===== src/rtl/cmd_pkg.sv =====
// -----------------------------------------------------------------------------
// cmd_pkg
// Shared definitions for the host command sequencer:
//   - command opcodes carried in the first byte of every SPI frame
//   - status byte bit positions (also used by host software documentation)
//   - FSM state enumeration
// No ports (package).
// -----------------------------------------------------------------------------
package cmd_pkg;

    localparam logic [7:0] OP_CAPTURE = 8'h01;
    localparam logic [7:0] OP_DAC_WR  = 8'h02;
    localparam logic [7:0] OP_STATUS  = 8'h03;

    // Status byte layout: [7:4] VERSION, [3] reserved (0), [2:0] error flags.
    localparam int STAT_BRESP_BIT = 0;
    localparam int STAT_OP_BIT    = 1;
    localparam int STAT_SHORT_BIT = 2;

    typedef enum logic [2:0] {
        ST_IDLE,
        ST_HDR,
        ST_CAP,
        ST_AW,
        ST_W,
        ST_B,
        ST_STAT,
        ST_DRAIN
    } state_e;

endpackage


===== src/rtl/cmd_sequencer.sv =====
// -----------------------------------------------------------------------------
// cmd_sequencer
// Decodes command frames arriving on the SPI receive byte stream and runs them:
//   CAPTURE (0x01, len_hi, len_lo)          : forward len ADC samples to SPI send
//   DAC_WR  (0x02, addr_hi, addr_lo, n, d*) : AXI4 burst of n+1 bytes to DAC memory
//   STATUS  (0x03)                          : return {VERSION, 0, short, op, bresp}
// Owns the sticky error flags reported by STATUS.
// Ports:
//   axi_aclk / axi_aresetn      clock, async active-low reset
//   spi_recv_axis_*             command bytes in (rlast = frame end)
//   spi_send_axis_*             response bytes out
//   adc_axis_*                  ADC sample stream in (tlast unused)
//   dac_axi_aw* / w* / b*       AXI4 write channels toward DAC memory
// -----------------------------------------------------------------------------
module cmd_sequencer
    import cmd_pkg::*;
#(
    parameter int         ADDR_W           = 16,
    parameter logic [3:0] VERSION          = 4'h1,
    parameter bit         ADC_DISCARD_IDLE = 1'b1
) (
    input  logic              axi_aclk,
    input  logic              axi_aresetn,

    input  logic              spi_recv_axis_rvalid,
    output logic              spi_recv_axis_rready,
    input  logic [7:0]        spi_recv_axis_rdata,
    input  logic              spi_recv_axis_rlast,

    output logic              spi_send_axis_tvalid,
    input  logic              spi_send_axis_tready,
    output logic [7:0]        spi_send_axis_tdata,
    output logic              spi_send_axis_tlast,

    input  logic              adc_axis_tvalid,
    output logic              adc_axis_tready,
    input  logic [7:0]        adc_axis_tdata,
    input  logic              adc_axis_tlast,

    output logic [ADDR_W-1:0] dac_axi_awaddr,
    output logic              dac_axi_awvalid,
    input  logic              dac_axi_awready,

    output logic [7:0]        dac_axi_wdata,
    output logic              dac_axi_wvalid,
    input  logic              dac_axi_wready,
    output logic              dac_axi_wlast,

    input  logic [1:0]        dac_axi_bresp,
    input  logic              dac_axi_bvalid,
    output logic              dac_axi_bready
);

    state_e      state_q, state_d;
    logic [23:0] hdr_q, hdr_d;          // header bytes shifted in MSB first
    logic [1:0]  hdr_cnt_q, hdr_cnt_d;
    logic        is_dac_q, is_dac_d;
    logic [15:0] cap_cnt_q, cap_cnt_d;
    logic [7:0]  beat_q, beat_d;
    logic        pad_q, pad_d;          // frame ended early: fill W beats with zeros
    logic        rlast_seen_q, rlast_seen_d;
    logic        err_short_q, err_op_q, err_bresp_q;
    logic        en_q;                  // holds all handshake outputs low until out of reset

    logic        set_short, set_op, set_bresp, clr_flags;
    logic        w_fire, cap_last, w_last;
    logic [7:0]  status;
    state_e      after_op;

    logic        unused_adc_tlast;
    assign unused_adc_tlast = adc_axis_tlast;

    // Address field occupies header bytes 1..2; n is byte 3.
    assign dac_axi_awaddr = ADDR_W'(hdr_q[23:8]);

    // Leftover frame bytes must be consumed before the next opcode is trusted.
    assign after_op = rlast_seen_q ? ST_IDLE : ST_DRAIN;
    assign cap_last = (cap_cnt_q == hdr_q[15:0] - 16'd1);
    assign w_last   = (beat_q == hdr_q[7:0]);
    assign w_fire   = (pad_q || spi_recv_axis_rvalid) && dac_axi_wready;

    always_comb begin
        status                 = '0;
        status[7:4]            = VERSION;
        status[STAT_SHORT_BIT] = err_short_q;
        status[STAT_OP_BIT]    = err_op_q;
        status[STAT_BRESP_BIT] = err_bresp_q;
    end

    always_comb begin
        state_d      = state_q;
        hdr_d        = hdr_q;
        hdr_cnt_d    = hdr_cnt_q;
        is_dac_d     = is_dac_q;
        cap_cnt_d    = cap_cnt_q;
        beat_d       = beat_q;
        pad_d        = pad_q;
        rlast_seen_d = rlast_seen_q;
        set_short    = 1'b0;
        set_op       = 1'b0;
        set_bresp    = 1'b0;
        clr_flags    = 1'b0;

        spi_recv_axis_rready = 1'b0;
        spi_send_axis_tvalid = 1'b0;
        spi_send_axis_tdata  = 8'h00;
        spi_send_axis_tlast  = 1'b0;
        adc_axis_tready      = 1'b0;
        dac_axi_awvalid      = 1'b0;
        dac_axi_wvalid       = 1'b0;
        dac_axi_wdata        = 8'h00;
        dac_axi_wlast        = 1'b0;
        dac_axi_bready       = 1'b0;

        if (en_q) begin
            adc_axis_tready = ADC_DISCARD_IDLE;
            case (state_q)
                ST_IDLE: begin
                    spi_recv_axis_rready = 1'b1;
                    if (spi_recv_axis_rvalid) begin
                        rlast_seen_d = spi_recv_axis_rlast;
                        case (spi_recv_axis_rdata)
                            OP_CAPTURE, OP_DAC_WR: begin
                                is_dac_d  = (spi_recv_axis_rdata == OP_DAC_WR);
                                hdr_cnt_d = 2'd0;
                                if (spi_recv_axis_rlast) set_short = 1'b1;
                                else                     state_d   = ST_HDR;
                            end
                            OP_STATUS: state_d = ST_STAT;
                            default: begin
                                set_op = 1'b1;
                                if (!spi_recv_axis_rlast) state_d = ST_DRAIN;
                            end
                        endcase
                    end
                end
                ST_HDR: begin
                    spi_recv_axis_rready = 1'b1;
                    if (spi_recv_axis_rvalid) begin
                        hdr_d        = {hdr_q[15:0], spi_recv_axis_rdata};
                        hdr_cnt_d    = hdr_cnt_q + 2'd1;
                        rlast_seen_d = spi_recv_axis_rlast;
                        if (hdr_cnt_q == (is_dac_q ? 2'd2 : 2'd1)) begin
                            if (is_dac_q) begin
                                // Frame ending on n means every data beat is missing.
                                beat_d    = 8'd0;
                                pad_d     = spi_recv_axis_rlast;
                                set_short = spi_recv_axis_rlast;
                                state_d   = ST_AW;
                            end else begin
                                cap_cnt_d = 16'd0;
                                if ({hdr_q[7:0], spi_recv_axis_rdata} == 16'd0)
                                    state_d = spi_recv_axis_rlast ? ST_IDLE : ST_DRAIN;
                                else
                                    state_d = ST_CAP;
                            end
                        end else if (spi_recv_axis_rlast) begin
                            set_short = 1'b1;
                            state_d   = ST_IDLE;
                        end
                    end
                end
                ST_CAP: begin
                    adc_axis_tready      = spi_send_axis_tready;
                    spi_send_axis_tvalid = adc_axis_tvalid;
                    spi_send_axis_tdata  = adc_axis_tdata;
                    spi_send_axis_tlast  = cap_last;
                    if (adc_axis_tvalid && spi_send_axis_tready) begin
                        cap_cnt_d = cap_cnt_q + 16'd1;
                        if (cap_last) state_d = after_op;
                    end
                end
                ST_AW: begin
                    dac_axi_awvalid = 1'b1;
                    if (dac_axi_awready) state_d = ST_W;
                end
                ST_W: begin
                    dac_axi_wlast = w_last;
                    if (pad_q) begin
                        dac_axi_wvalid = 1'b1;
                    end else begin
                        dac_axi_wvalid       = spi_recv_axis_rvalid;
                        dac_axi_wdata        = spi_recv_axis_rdata;
                        spi_recv_axis_rready = dac_axi_wready;
                    end
                    if (w_fire) begin
                        beat_d = beat_q + 8'd1;
                        if (!pad_q) begin
                            rlast_seen_d = spi_recv_axis_rlast;
                            if (spi_recv_axis_rlast && !w_last) begin
                                pad_d     = 1'b1;
                                set_short = 1'b1;
                            end
                        end
                        if (w_last) state_d = ST_B;
                    end
                end
                ST_B: begin
                    dac_axi_bready = 1'b1;
                    if (dac_axi_bvalid) begin
                        set_bresp = (dac_axi_bresp != 2'b00);
                        state_d   = after_op;
                    end
                end
                ST_STAT: begin
                    spi_send_axis_tvalid = 1'b1;
                    spi_send_axis_tlast  = 1'b1;
                    spi_send_axis_tdata  = status;
                    if (spi_send_axis_tready) begin
                        clr_flags = 1'b1;
                        state_d   = after_op;
                    end
                end
                ST_DRAIN: begin
                    spi_recv_axis_rready = 1'b1;
                    if (spi_recv_axis_rvalid && spi_recv_axis_rlast) state_d = ST_IDLE;
                end
                default: state_d = ST_IDLE;
            endcase
        end
    end

    always_ff @(posedge axi_aclk or negedge axi_aresetn) begin
        if (!axi_aresetn) begin
            state_q      <= ST_IDLE;
            hdr_q        <= '0;
            hdr_cnt_q    <= '0;
            is_dac_q     <= 1'b0;
            cap_cnt_q    <= '0;
            beat_q       <= '0;
            pad_q        <= 1'b0;
            rlast_seen_q <= 1'b0;
            err_short_q  <= 1'b0;
            err_op_q     <= 1'b0;
            err_bresp_q  <= 1'b0;
            en_q         <= 1'b0;
        end else begin
            state_q      <= state_d;
            hdr_q        <= hdr_d;
            hdr_cnt_q    <= hdr_cnt_d;
            is_dac_q     <= is_dac_d;
            cap_cnt_q    <= cap_cnt_d;
            beat_q       <= beat_d;
            pad_q        <= pad_d;
            rlast_seen_q <= rlast_seen_d;
            // A flag raised in the same cycle as the STATUS clear survives.
            err_short_q  <= (err_short_q & ~clr_flags) | set_short;
            err_op_q     <= (err_op_q    & ~clr_flags) | set_op;
            err_bresp_q  <= (err_bresp_q & ~clr_flags) | set_bresp;
            en_q         <= 1'b1;
        end
    end

endmodule


===== config.mk =====
export PLATFORM = ihp-sg13g2
export DESIGN_NAME = cmd_sequencer
export DESIGN_NICKNAME = d
export VERILOG_FILES = /design/src/rtl/cmd_pkg.sv /design/src/rtl/cmd_sequencer.sv
export SDC_FILE = /design/constraint.sdc
export NUM_CORES = 1
export LEC_CHECK = 0
export ABC_AREA = 1
export BUFFER_PORTS_ARGS = -buffer_cell sg13g2_buf_4
export CAP_MARGIN = 20
export CORE_UTILIZATION = 45
export DETAILED_ROUTE_END_ITERATION = 12
export PLACE_DENSITY = 0.67
export SYNTH_ARGS = -nofsm -noshare
export SYNTH_HDL_FRONTEND = slang
export SYNTH_SLANG_ARGS = --single-unit

===== constraint.sdc =====
create_clock -name axi_aclk -period 3.1 [get_ports axi_aclk]
set_input_delay 0.775 -clock axi_aclk [delete_from_list [all_inputs] [get_ports axi_aclk]]
set_output_delay 0.775 -clock axi_aclk [all_outputs]
set_load 0.03 [all_outputs]

# == Word-level counts from Yosys, hierarchy flattened ==
# Index checks and enable logic that the tools add are counted.
# classes
add_sub_neg,4
n_eq_ne,32
mux,89
bitwise,7
n_reduce_logical,24
# op_table
op,count
16-bit 2-to-1 mux,4
8-bit 2-to-1 mux,8
3-bit 2-to-1 mux,18
1-bit 2-to-1 mux,43
16-bit case mux with 2 select lines,1
8-bit case mux with 2 select lines,2
2-bit inequality test (second input constant),14
3-bit case mux with 8 select lines,1
16-bit by 1-bit adder with 16-bit output (second input constant),1
16-bit == test,1
8-bit by 2-bit == test with 1-bit output (second input constant),2
16-bit logical NOT,1
16-bit by 1-bit subtractor with 16-bit output (second input constant),1
14-bit AND reduction,1
3-bit == test (second input constant),4
6-bit AND reduction,2
1-bit case mux with 2 select lines,5
5-bit AND reduction,2
2-bit nonzero test,5
8-bit by 1-bit adder with 8-bit output (second input constant),1
8-bit by 1-bit == test with 1-bit output (second input constant),1
8-bit == test,1
2-bit 2-to-1 mux,4
3-bit by 2-bit == test with 1-bit output (second input constant),2
other kinds (20),31
# totals
ff_bits,60
input_bits,28
out_inout_bits,40

# == Longest topological paths before layout ==
# Gate-level depths: netlist of the first run.
# logic_depth
ltp_word,9
depth_mapped,25
mapped_depth_nobuf,24

# == Least setup slack after synthesis of the first run ==
# Ideal clock, no wire load.
# synth_path
kind,reg2out
startpoint,register hdr_q[1]
endpoint,output port spi_send_axis_tlast
arrival_time_ps,1707
t_required_ps,2325
setup_slack_ps,618
path_stages_with_launch,16
n_path_buf,2
cell_sequence,dfrbpq_1 -> buf_16 -> nor2_2 -> nand3_1 -> nor3_2 -> nand3_1 -> buf_4 -> nor3_2 -> nand3_1 -> nor2_2 -> nand2_2 -> a21oi_2 -> nand2_2 -> nand2_2 -> nand3_1 -> a21oi_1
# synth_between
elab_chain_len,4
# synth_rtl
element,line_no,text
from (decl),cmd_sequencer.sv:55,"logic [23:0] hdr_q, hdr_d;"
from (signal assigned),cmd_sequencer.sv:239,hdr_q <= hdr_d;
16-bit by 1-bit subtractor with 16-bit output,cmd_sequencer.sv:78,assign cap_last = (cap_cnt_q == hdr_q[15:0] - 16'd1);
16-bit == test,cmd_sequencer.sv:78,
1-bit case mux with 2 select lines,cmd_sequencer.sv:117,case (state_q)
1-bit 2-to-1 mux,cmd_sequencer.sv:115,if (en_q) begin
to (decl),cmd_sequencer.sv:33,"output logic spi_send_axis_tlast,"
# Every way passes these cells.

# == Worst setup path in the final report of the first run ==
# layout_path
startpoint,register hdr_q[0]
endpoint,output port spi_send_axis_tlast
# Same word-level chain as after synthesis.

==> impl_metrics.csv, run 1 <==
group,metric,value,unit
worst_setup_path,critPathCaptureType,"output pin",
global_route,grt_pass1_wl,20700,µm
sta,setup_viol,0,
route,wire_per_inst,21.6,µm
route,ant_nets,0,
global_route,antenna_found_initial,0,
sta,drv_fanout,1,
status,violations,"max-fanout violations",
layout,area_growth,20.7,%
route,wirelength,13100,µm
cts,cts_buffer_depth,2,
yosys,syn_nets,538,
yosys,synth.largest_area_cell,"dfrbpq_1",
yosys,ys_types,30,
floorplan,n_tap_cell,0,
global_route,grt_max_degree,17,
layout,antennaDiodeCount,0,
cts,clock_sinks,60,
global_route,grt_pass1_vias,3355,
power,total_power,3.34,mW
worst_setup_path,required,2.32,ns
worst_setup_path,cp_max_fo,4,
status,status,"finished, violations left",
sta,finalMaxSlewViolations,0,
power,pwr_density_cell,412,nW/µm²
floorplan,row_count,31,
floorplan,io_pins,68,
floorplan,chipWidth,157,µm
worst_setup_path,critPathKind,"flop to output pin",
yosys,synth_flop_cell,"dfrbpq_1",
yosys,ys_ff_latch,60,
worst_setup_path,worstPathCellList,"nor2_2 > nand3_1 > buf_1 > buf_1 > nor2_1 > nand2_1 > o21ai_1 > nand2_1 > nand2_1 > nand2_1 > nor2_1 > nand2_1 > nor2_1 > nand3_1 > nor2b_2 > nand3_1 > buf_4 > a21oi_1 > buf_4",
yosys,mappedNetlistArea,6720,µm²
sta,worst_pin_slew,0.347,ns
worst_setup_path,start_kind,"flop",
worst_setup_path,crit_arrival,2.12,ns
cts,cts-root-buf,"buf_4",
layout,final-instance-count-excl-fill,605,
sta,hold_viol_final,0,
floorplan,initial_core_util,47.0,%
sta,skew,0.00294,ns
yosys,ys_top_cells_by_count,"inv_1, nand2_1, nor2_1",
floorplan,die_area,24700,µm²
yosys,yosys-top-cells-area,"dfrbpq_1, nand2_1, nor2_1",
cts,cts.clk_slew.worst_paths,0.03,ns
route,post_drt_via_cell_ratio,5.72,
sta,post-route-period-util,93.3,%
cts,cts_made_buffers,17,
worst_setup_path,max_stage_delay,0.21,ns
yosys,seq_area_frac_synth,43.7,%
placed_design,dp_hpwl,10400,µm
route,drc_errors,0,
yosys,syn_inst,510,
layout,fin_nets,631,
global_route,grt_usage,7.35,%
placed_design,port-buffer-count,66,
placed_design,globalplace.congestion,0.521,
floorplan,die_y,157,µm
placed_design,dpl.cell_count,570,
global_route,grt_overflow,0,
yosys,synth.most_common_cell,"inv_1",
worst_setup_path,critPathSlowestCell,"dfrbpq_1",
layout,drive_gt1_share,17.7,%
cts,htree_num_levels,4,
cts,holdBufCountCts,0,
sta,relSlewSlack,86.2,%
yosys,yosys_warnings,1,
cts,worstSkewPairLatency,0.33,ns
power,ir_worst_vdd,11.2,mV
worst_setup_path,crit_path_frequent_cell,"nand2_1",
cts,tritoncts,"built",
route,firstDrtPassIters,4,
sta,max_freq,346,MHz
sta,period_minus_slack,2.89,ns
layout,fill_cells,798,
yosys,synth_top_area_share,43.7,%
yosys,syn_area_per_cell,13.2,µm²
min_path,hp-class,"flop to flop",
min_path,hold_depth,2,
route,initialDrtViolationCount,188,
power,power.leakage,432,nW
floorplan,core_area,14300,µm²
route,vias,3462,
worst_setup_path,ff2ff_path_depth,24,
job,cap_violations,0,
## state kept, by name (all words and copies together) (netlist names), 2 cells and up
register and count:
beat_q 8, cap_cnt_q 16, hdr_cnt_q 2, hdr_q 24
state_q 3
## worst paths after layout
check	start	endpoint	slack, ns
setup / recovery	hdr_q[0]	spi_send_axis_tlast	0.21
hold reg to reg	hdr_q[22]	hdr_q[22]	0.31
setup reg to reg	state_q[2]	beat_q[7]	1.08
max in group asynchronous	axi_aresetn	hdr_q[5]	1.70
hold / removal	hdr_q[22]	hdr_q[22]	0.31
min in group asynchronous	axi_aresetn	cap_cnt_q[5]	0.63
## kinds of logic (layout without fill, tap and decap cells)
group / Yosys count / in the layout / synth area share (%)
simple gates: 245 / 245 / 30.6
buf+inv: 107 / 202 / 10.3
compound gates: 73 / 73 / 10.0
flops: 60 / 60 / 43.7
xor+xnor: 23 / 23 / 4.97
other cells: 1 / 1 / 0.108
mux: 1 / 1 / 0.270
## layout by cell type (no fill, tap or decap), types with 7 or more instances in the layout
cell type | synthesis | routed
inv_1 | 78 | 80
nand2_1 | 77 | 77
buf_4 | 2 | 68
nor2_1 | 63 | 63
dfrbpq_1 | 60 | 59
o21ai_1 | 37 | 37
nor3_1 | 37 | 37
a21oi_1 | 33 | 33
buf_1 | 23 | 32
nand3_1 | 25 | 25
buf_8 | 0 | 16
xnor2_1 | 14 | 14
nand4_1 | 10 | 10
xor2_1 | 9 | 9
nor2b_1 | 7 | 7
nand2_2 | 7 | 7
## timing repair
action	in CTS	in global routing
pin swaps	1	4
setup endpoints to repair	1	1
resized for setup	0	4
setup buffers	2	12
## layout make-up
cell class / instances / area, µm² / area share [%]
clock buffers: 17 / 392 / 4.83
clock inverters: 4 / 21.8 / 0.268
inverters: 80 / 443 / 5.46
multi-input cells: 342 / 3080 / 38.0
flip-flops and latches: 60 / 2940 / 36.3
repair buffers: 101 / 1220 / 15.1
tie cells: 1 / 7.26 / 0.0895
## worst max-delay path, delay by kind of cell (launching register included)
kind            cells  cell delay [ns]
flops               1             0.21
simple gates       13             0.92
buf+inv             4             0.42
compound gates      2             0.24
## stage by stage
step	TNS [ns]	setup slack [ns]	hold WS [ns]	util, %	area, µm²
5_1_grt	-0.0385	-0.0385	0.333	56.8	8110
4_1_cts	0	0.0185	0.308	56.1	8010
2_1_floorplan	0	0.618	0.268	-	6720
3_5_place_dp	0	0.358	0.296	53.1	7580
6_report	0	0.208	0.306	56.8	8110
3_3_place_gp	0	0.433	0.295	53.1	7580
## routing by layer
layer,vias to the layer above,global-route usage [%],wire [µm]
Metal4,0,0.165,464
Metal5,-,0,0
Metal2,1533,18.0,6750
Metal1,1851,-,-
Metal3,78,11.9,5870
## power by group
part / switching, mW / total (mW) / internal, mW
logic: 0.666 / 1.13 / 0.463
registers: 0.161 / 1.60 / 1.44
clock network: 0.224 / 0.616 / 0.392
Note: power is estimated with default switching activity, not from simulation.
==> run 2: changes to the inputs <==
--- a/config.mk
+++ b/config.mk
@@ -11,6 +11,7 @@
 export CORE_UTILIZATION = 45
 export DETAILED_ROUTE_END_ITERATION = 12
 export PLACE_DENSITY = 0.67
+export RECOVER_POWER = 100
 export SYNTH_ARGS = -nofsm -noshare
 export SYNTH_HDL_FRONTEND = slang
 export SYNTH_SLANG_ARGS = --single-unit
==> run 2 against run 1 <==
Effect of this change: the flow still finishes with violations (max-fanout violations); cell count is the same; via count shrank 0.32%; wire length is essentially flat; utilization shrank 1.2 points; maximum frequency shrank 0.20%; first-iteration DRC count shrank 1.1%; combinational power shrank 7%; setup slack lost 0.0058 ns; critical endpoint unchanged; highest routed layer unchanged.
==> impl_metrics.csv, run 2 (synthesis gave the netlist of run 1 again) <==
group,metric,value,unit
status,status,"finished, violations left",
status,violations,"max-fanout violations",
placed_design,port-buffer-count,66,
worst_setup_path,critPathKind,"flop to output pin",
power,power.leakage,436,nW
layout,drive_gt1_share,13.4,%
route,post_drt_via_cell_ratio,5.70,
layout,area_growth,18.2,%
layout,largest_reg_flops,24,
route,initialDrtViolationCount,186,
job,cap_violations,0,
worst_setup_path,cp_max_fo,4,
layout,antennaDiodeCount,0,
min_path,hp-class,"flop to flop",
sta,post-route-period-util,93.5,%
global_route,grt_usage,7.35,%
placed_design,dp_slack,0.358,ns
floorplan,row_count,31,
floorplan,initial_core_util,47.0,%
placed_design,globalplace.congestion,0.521,
route,wirelength,13100,µm
cts,tritoncts,"built",
placed_design,dp_hpwl,10400,µm
route,metal4_length,439,µm
route,ant_nets,0,
route,firstDrtPassIters,4,
floorplan,n_tap_cell,0,
floorplan,die_area,24700,µm²
cts,htree_num_levels,4,
worst_setup_path,crit_path_frequent_cell,"nand2_1",
cts,cts_made_buffers,17,
worst_setup_path,start_kind,"flop",
floorplan,die_y,157,µm
sta,setup_slack,0.202,ns
sta,max_freq,345,MHz
layout,layout_commonest_cell,"inv_1",
cts,worstSkewPairLatency,0.33,ns
worst_setup_path,worstPathCellList,"nor2_2 > nand3_1 > buf_1 > buf_1 > nor2_1 > nand2_1 > o21ai_1 > nand2_1 > nand2_1 > nand2_1 > nor2_1 > nand2_1 > nor2_1 > nand3_1 > nor2b_2 > nand3_1 > buf_4 > a21oi_1 > buf_4",
route,drc_errors,0,
global_route,grt_overflow,0,
route,wire_per_inst,21.6,µm
global_route,grt_pass1_wl,20700,µm
layout,fin_util,55.6,%
layout,top_regs,"hdr_q (24), cap_cnt_q (16), beat_q (8)",
worst_setup_path,max_stage_delay,0.21,ns
sta,hold-worst-slack,0.301,ns
cts,cts-root-buf,"buf_4",
floorplan,io_pins,68,
sta,hold_viol_final,0,
sta,drv_fanout,1,
sta,finalMaxSlewViolations,0,
global_route,grt_max_degree,17,
placed_design,placement.cell_area,7580,µm²
sta,worst_pin_slew,0.452,ns
worst_setup_path,critPathCaptureType,"output pin",
worst_setup_path,critPathSlowestCell,"dfrbpq_1",
sta,skew,0.00281,ns
sta,setup_viol,0,
layout,fill_cells,819,
power,pwr_density_cell,410,nW/µm²
global_route,antenna_found_initial,0,
layout,fin_nets,631,
route,vias,3451,
cts,cts.clk_slew.worst_paths,0.03,ns
global_route,grt_pass1_vias,3355,
sta,period_minus_slack,2.90,ns
layout,final_area,7940,µm²
floorplan,core_area,14300,µm²
route,wl_metal2,6770,µm
floorplan,chipWidth,157,µm
layout,final_cell_mix,"inv_1, nand2_1, nor2_1",
power,ir_worst_vdd,11.2,mV
sta,tns,0,ns
worst_setup_path,required,2.32,ns
cts,cts_buffer_depth,2,
route,wl_metal3,5860,µm
cts,clock_sinks,60,
layout,top_register,"hdr_q",
cts,holdBufCountCts,0,
sta,relSlewSlack,82.0,%
worst_setup_path,crit_arrival,2.12,ns
-- run 2: routing by layer --
layer	track usage, %	vias to the layer above	part of all wire, %
Metal1	-	1850	-
Metal2	18.0	1537	52
Metal3	11.9	64	45
Metal4	0.165	0	3.4
Metal5	0	-	0
-- run 2: final timing paths --
check	startpoint	to	slack (ns)	cells after the start
max	hdr_q[0]	spi_send_axis_tlast	0.20	19
min	hdr_q[21]	hdr_q[21]	0.30	2
max reg2reg	state_q[2]	beat_q[7]	0.92	22
min reg2reg	hdr_q[21]	hdr_q[21]	0.30	2
max in group asynchronous	axi_aresetn	hdr_q[5]	1.65	4
min in group asynchronous	axi_aresetn	cap_cnt_q[5]	0.67	1
-- run 2: worst max-delay path, delay by kind of cell, from the launching register on --
kind,cells,cell delay [ns]
and+or+nand+nor,13,0.92
buffers and inverters,4,0.42
AOI/OAI and AO/OA,2,0.24
DFF,1,0.21
-- run 2: power by group --
group          switching (mW)  internal, mW  total (mW)
logic                   0.661         0.392        1.05
registers               0.152          1.44        1.59
clock network           0.226         0.392       0.618
-- run 2: area by class of cell --
type / count / area [µm²] / share of cell area, %
multi-input combinational: 342 / 3070 / 38.6
clock buffer: 17 / 392 / 4.93
timing repair buffer: 101 / 1070 / 13.5
inverter: 80 / 441 / 5.55
clock inverter: 4 / 21.8 / 0.274
sequential: 60 / 2940 / 37.0
tie: 1 / 7.26 / 0.0914
-- run 2: metrics by stage --
stage               total power, mW  std cells
floorplan                      2.38        510
global placement               2.68        570
detailed placement             2.71        570
CTS                            3.34        593
global route                   3.46        605
finish                         3.26        605
-- run 2: timing repair --
action / in CTS / in global routing
pin swaps: 1 / 4
setup endpoints to repair: 1 / 1
gates resized for setup: 0 / 4
setup buffers: 2 / 12
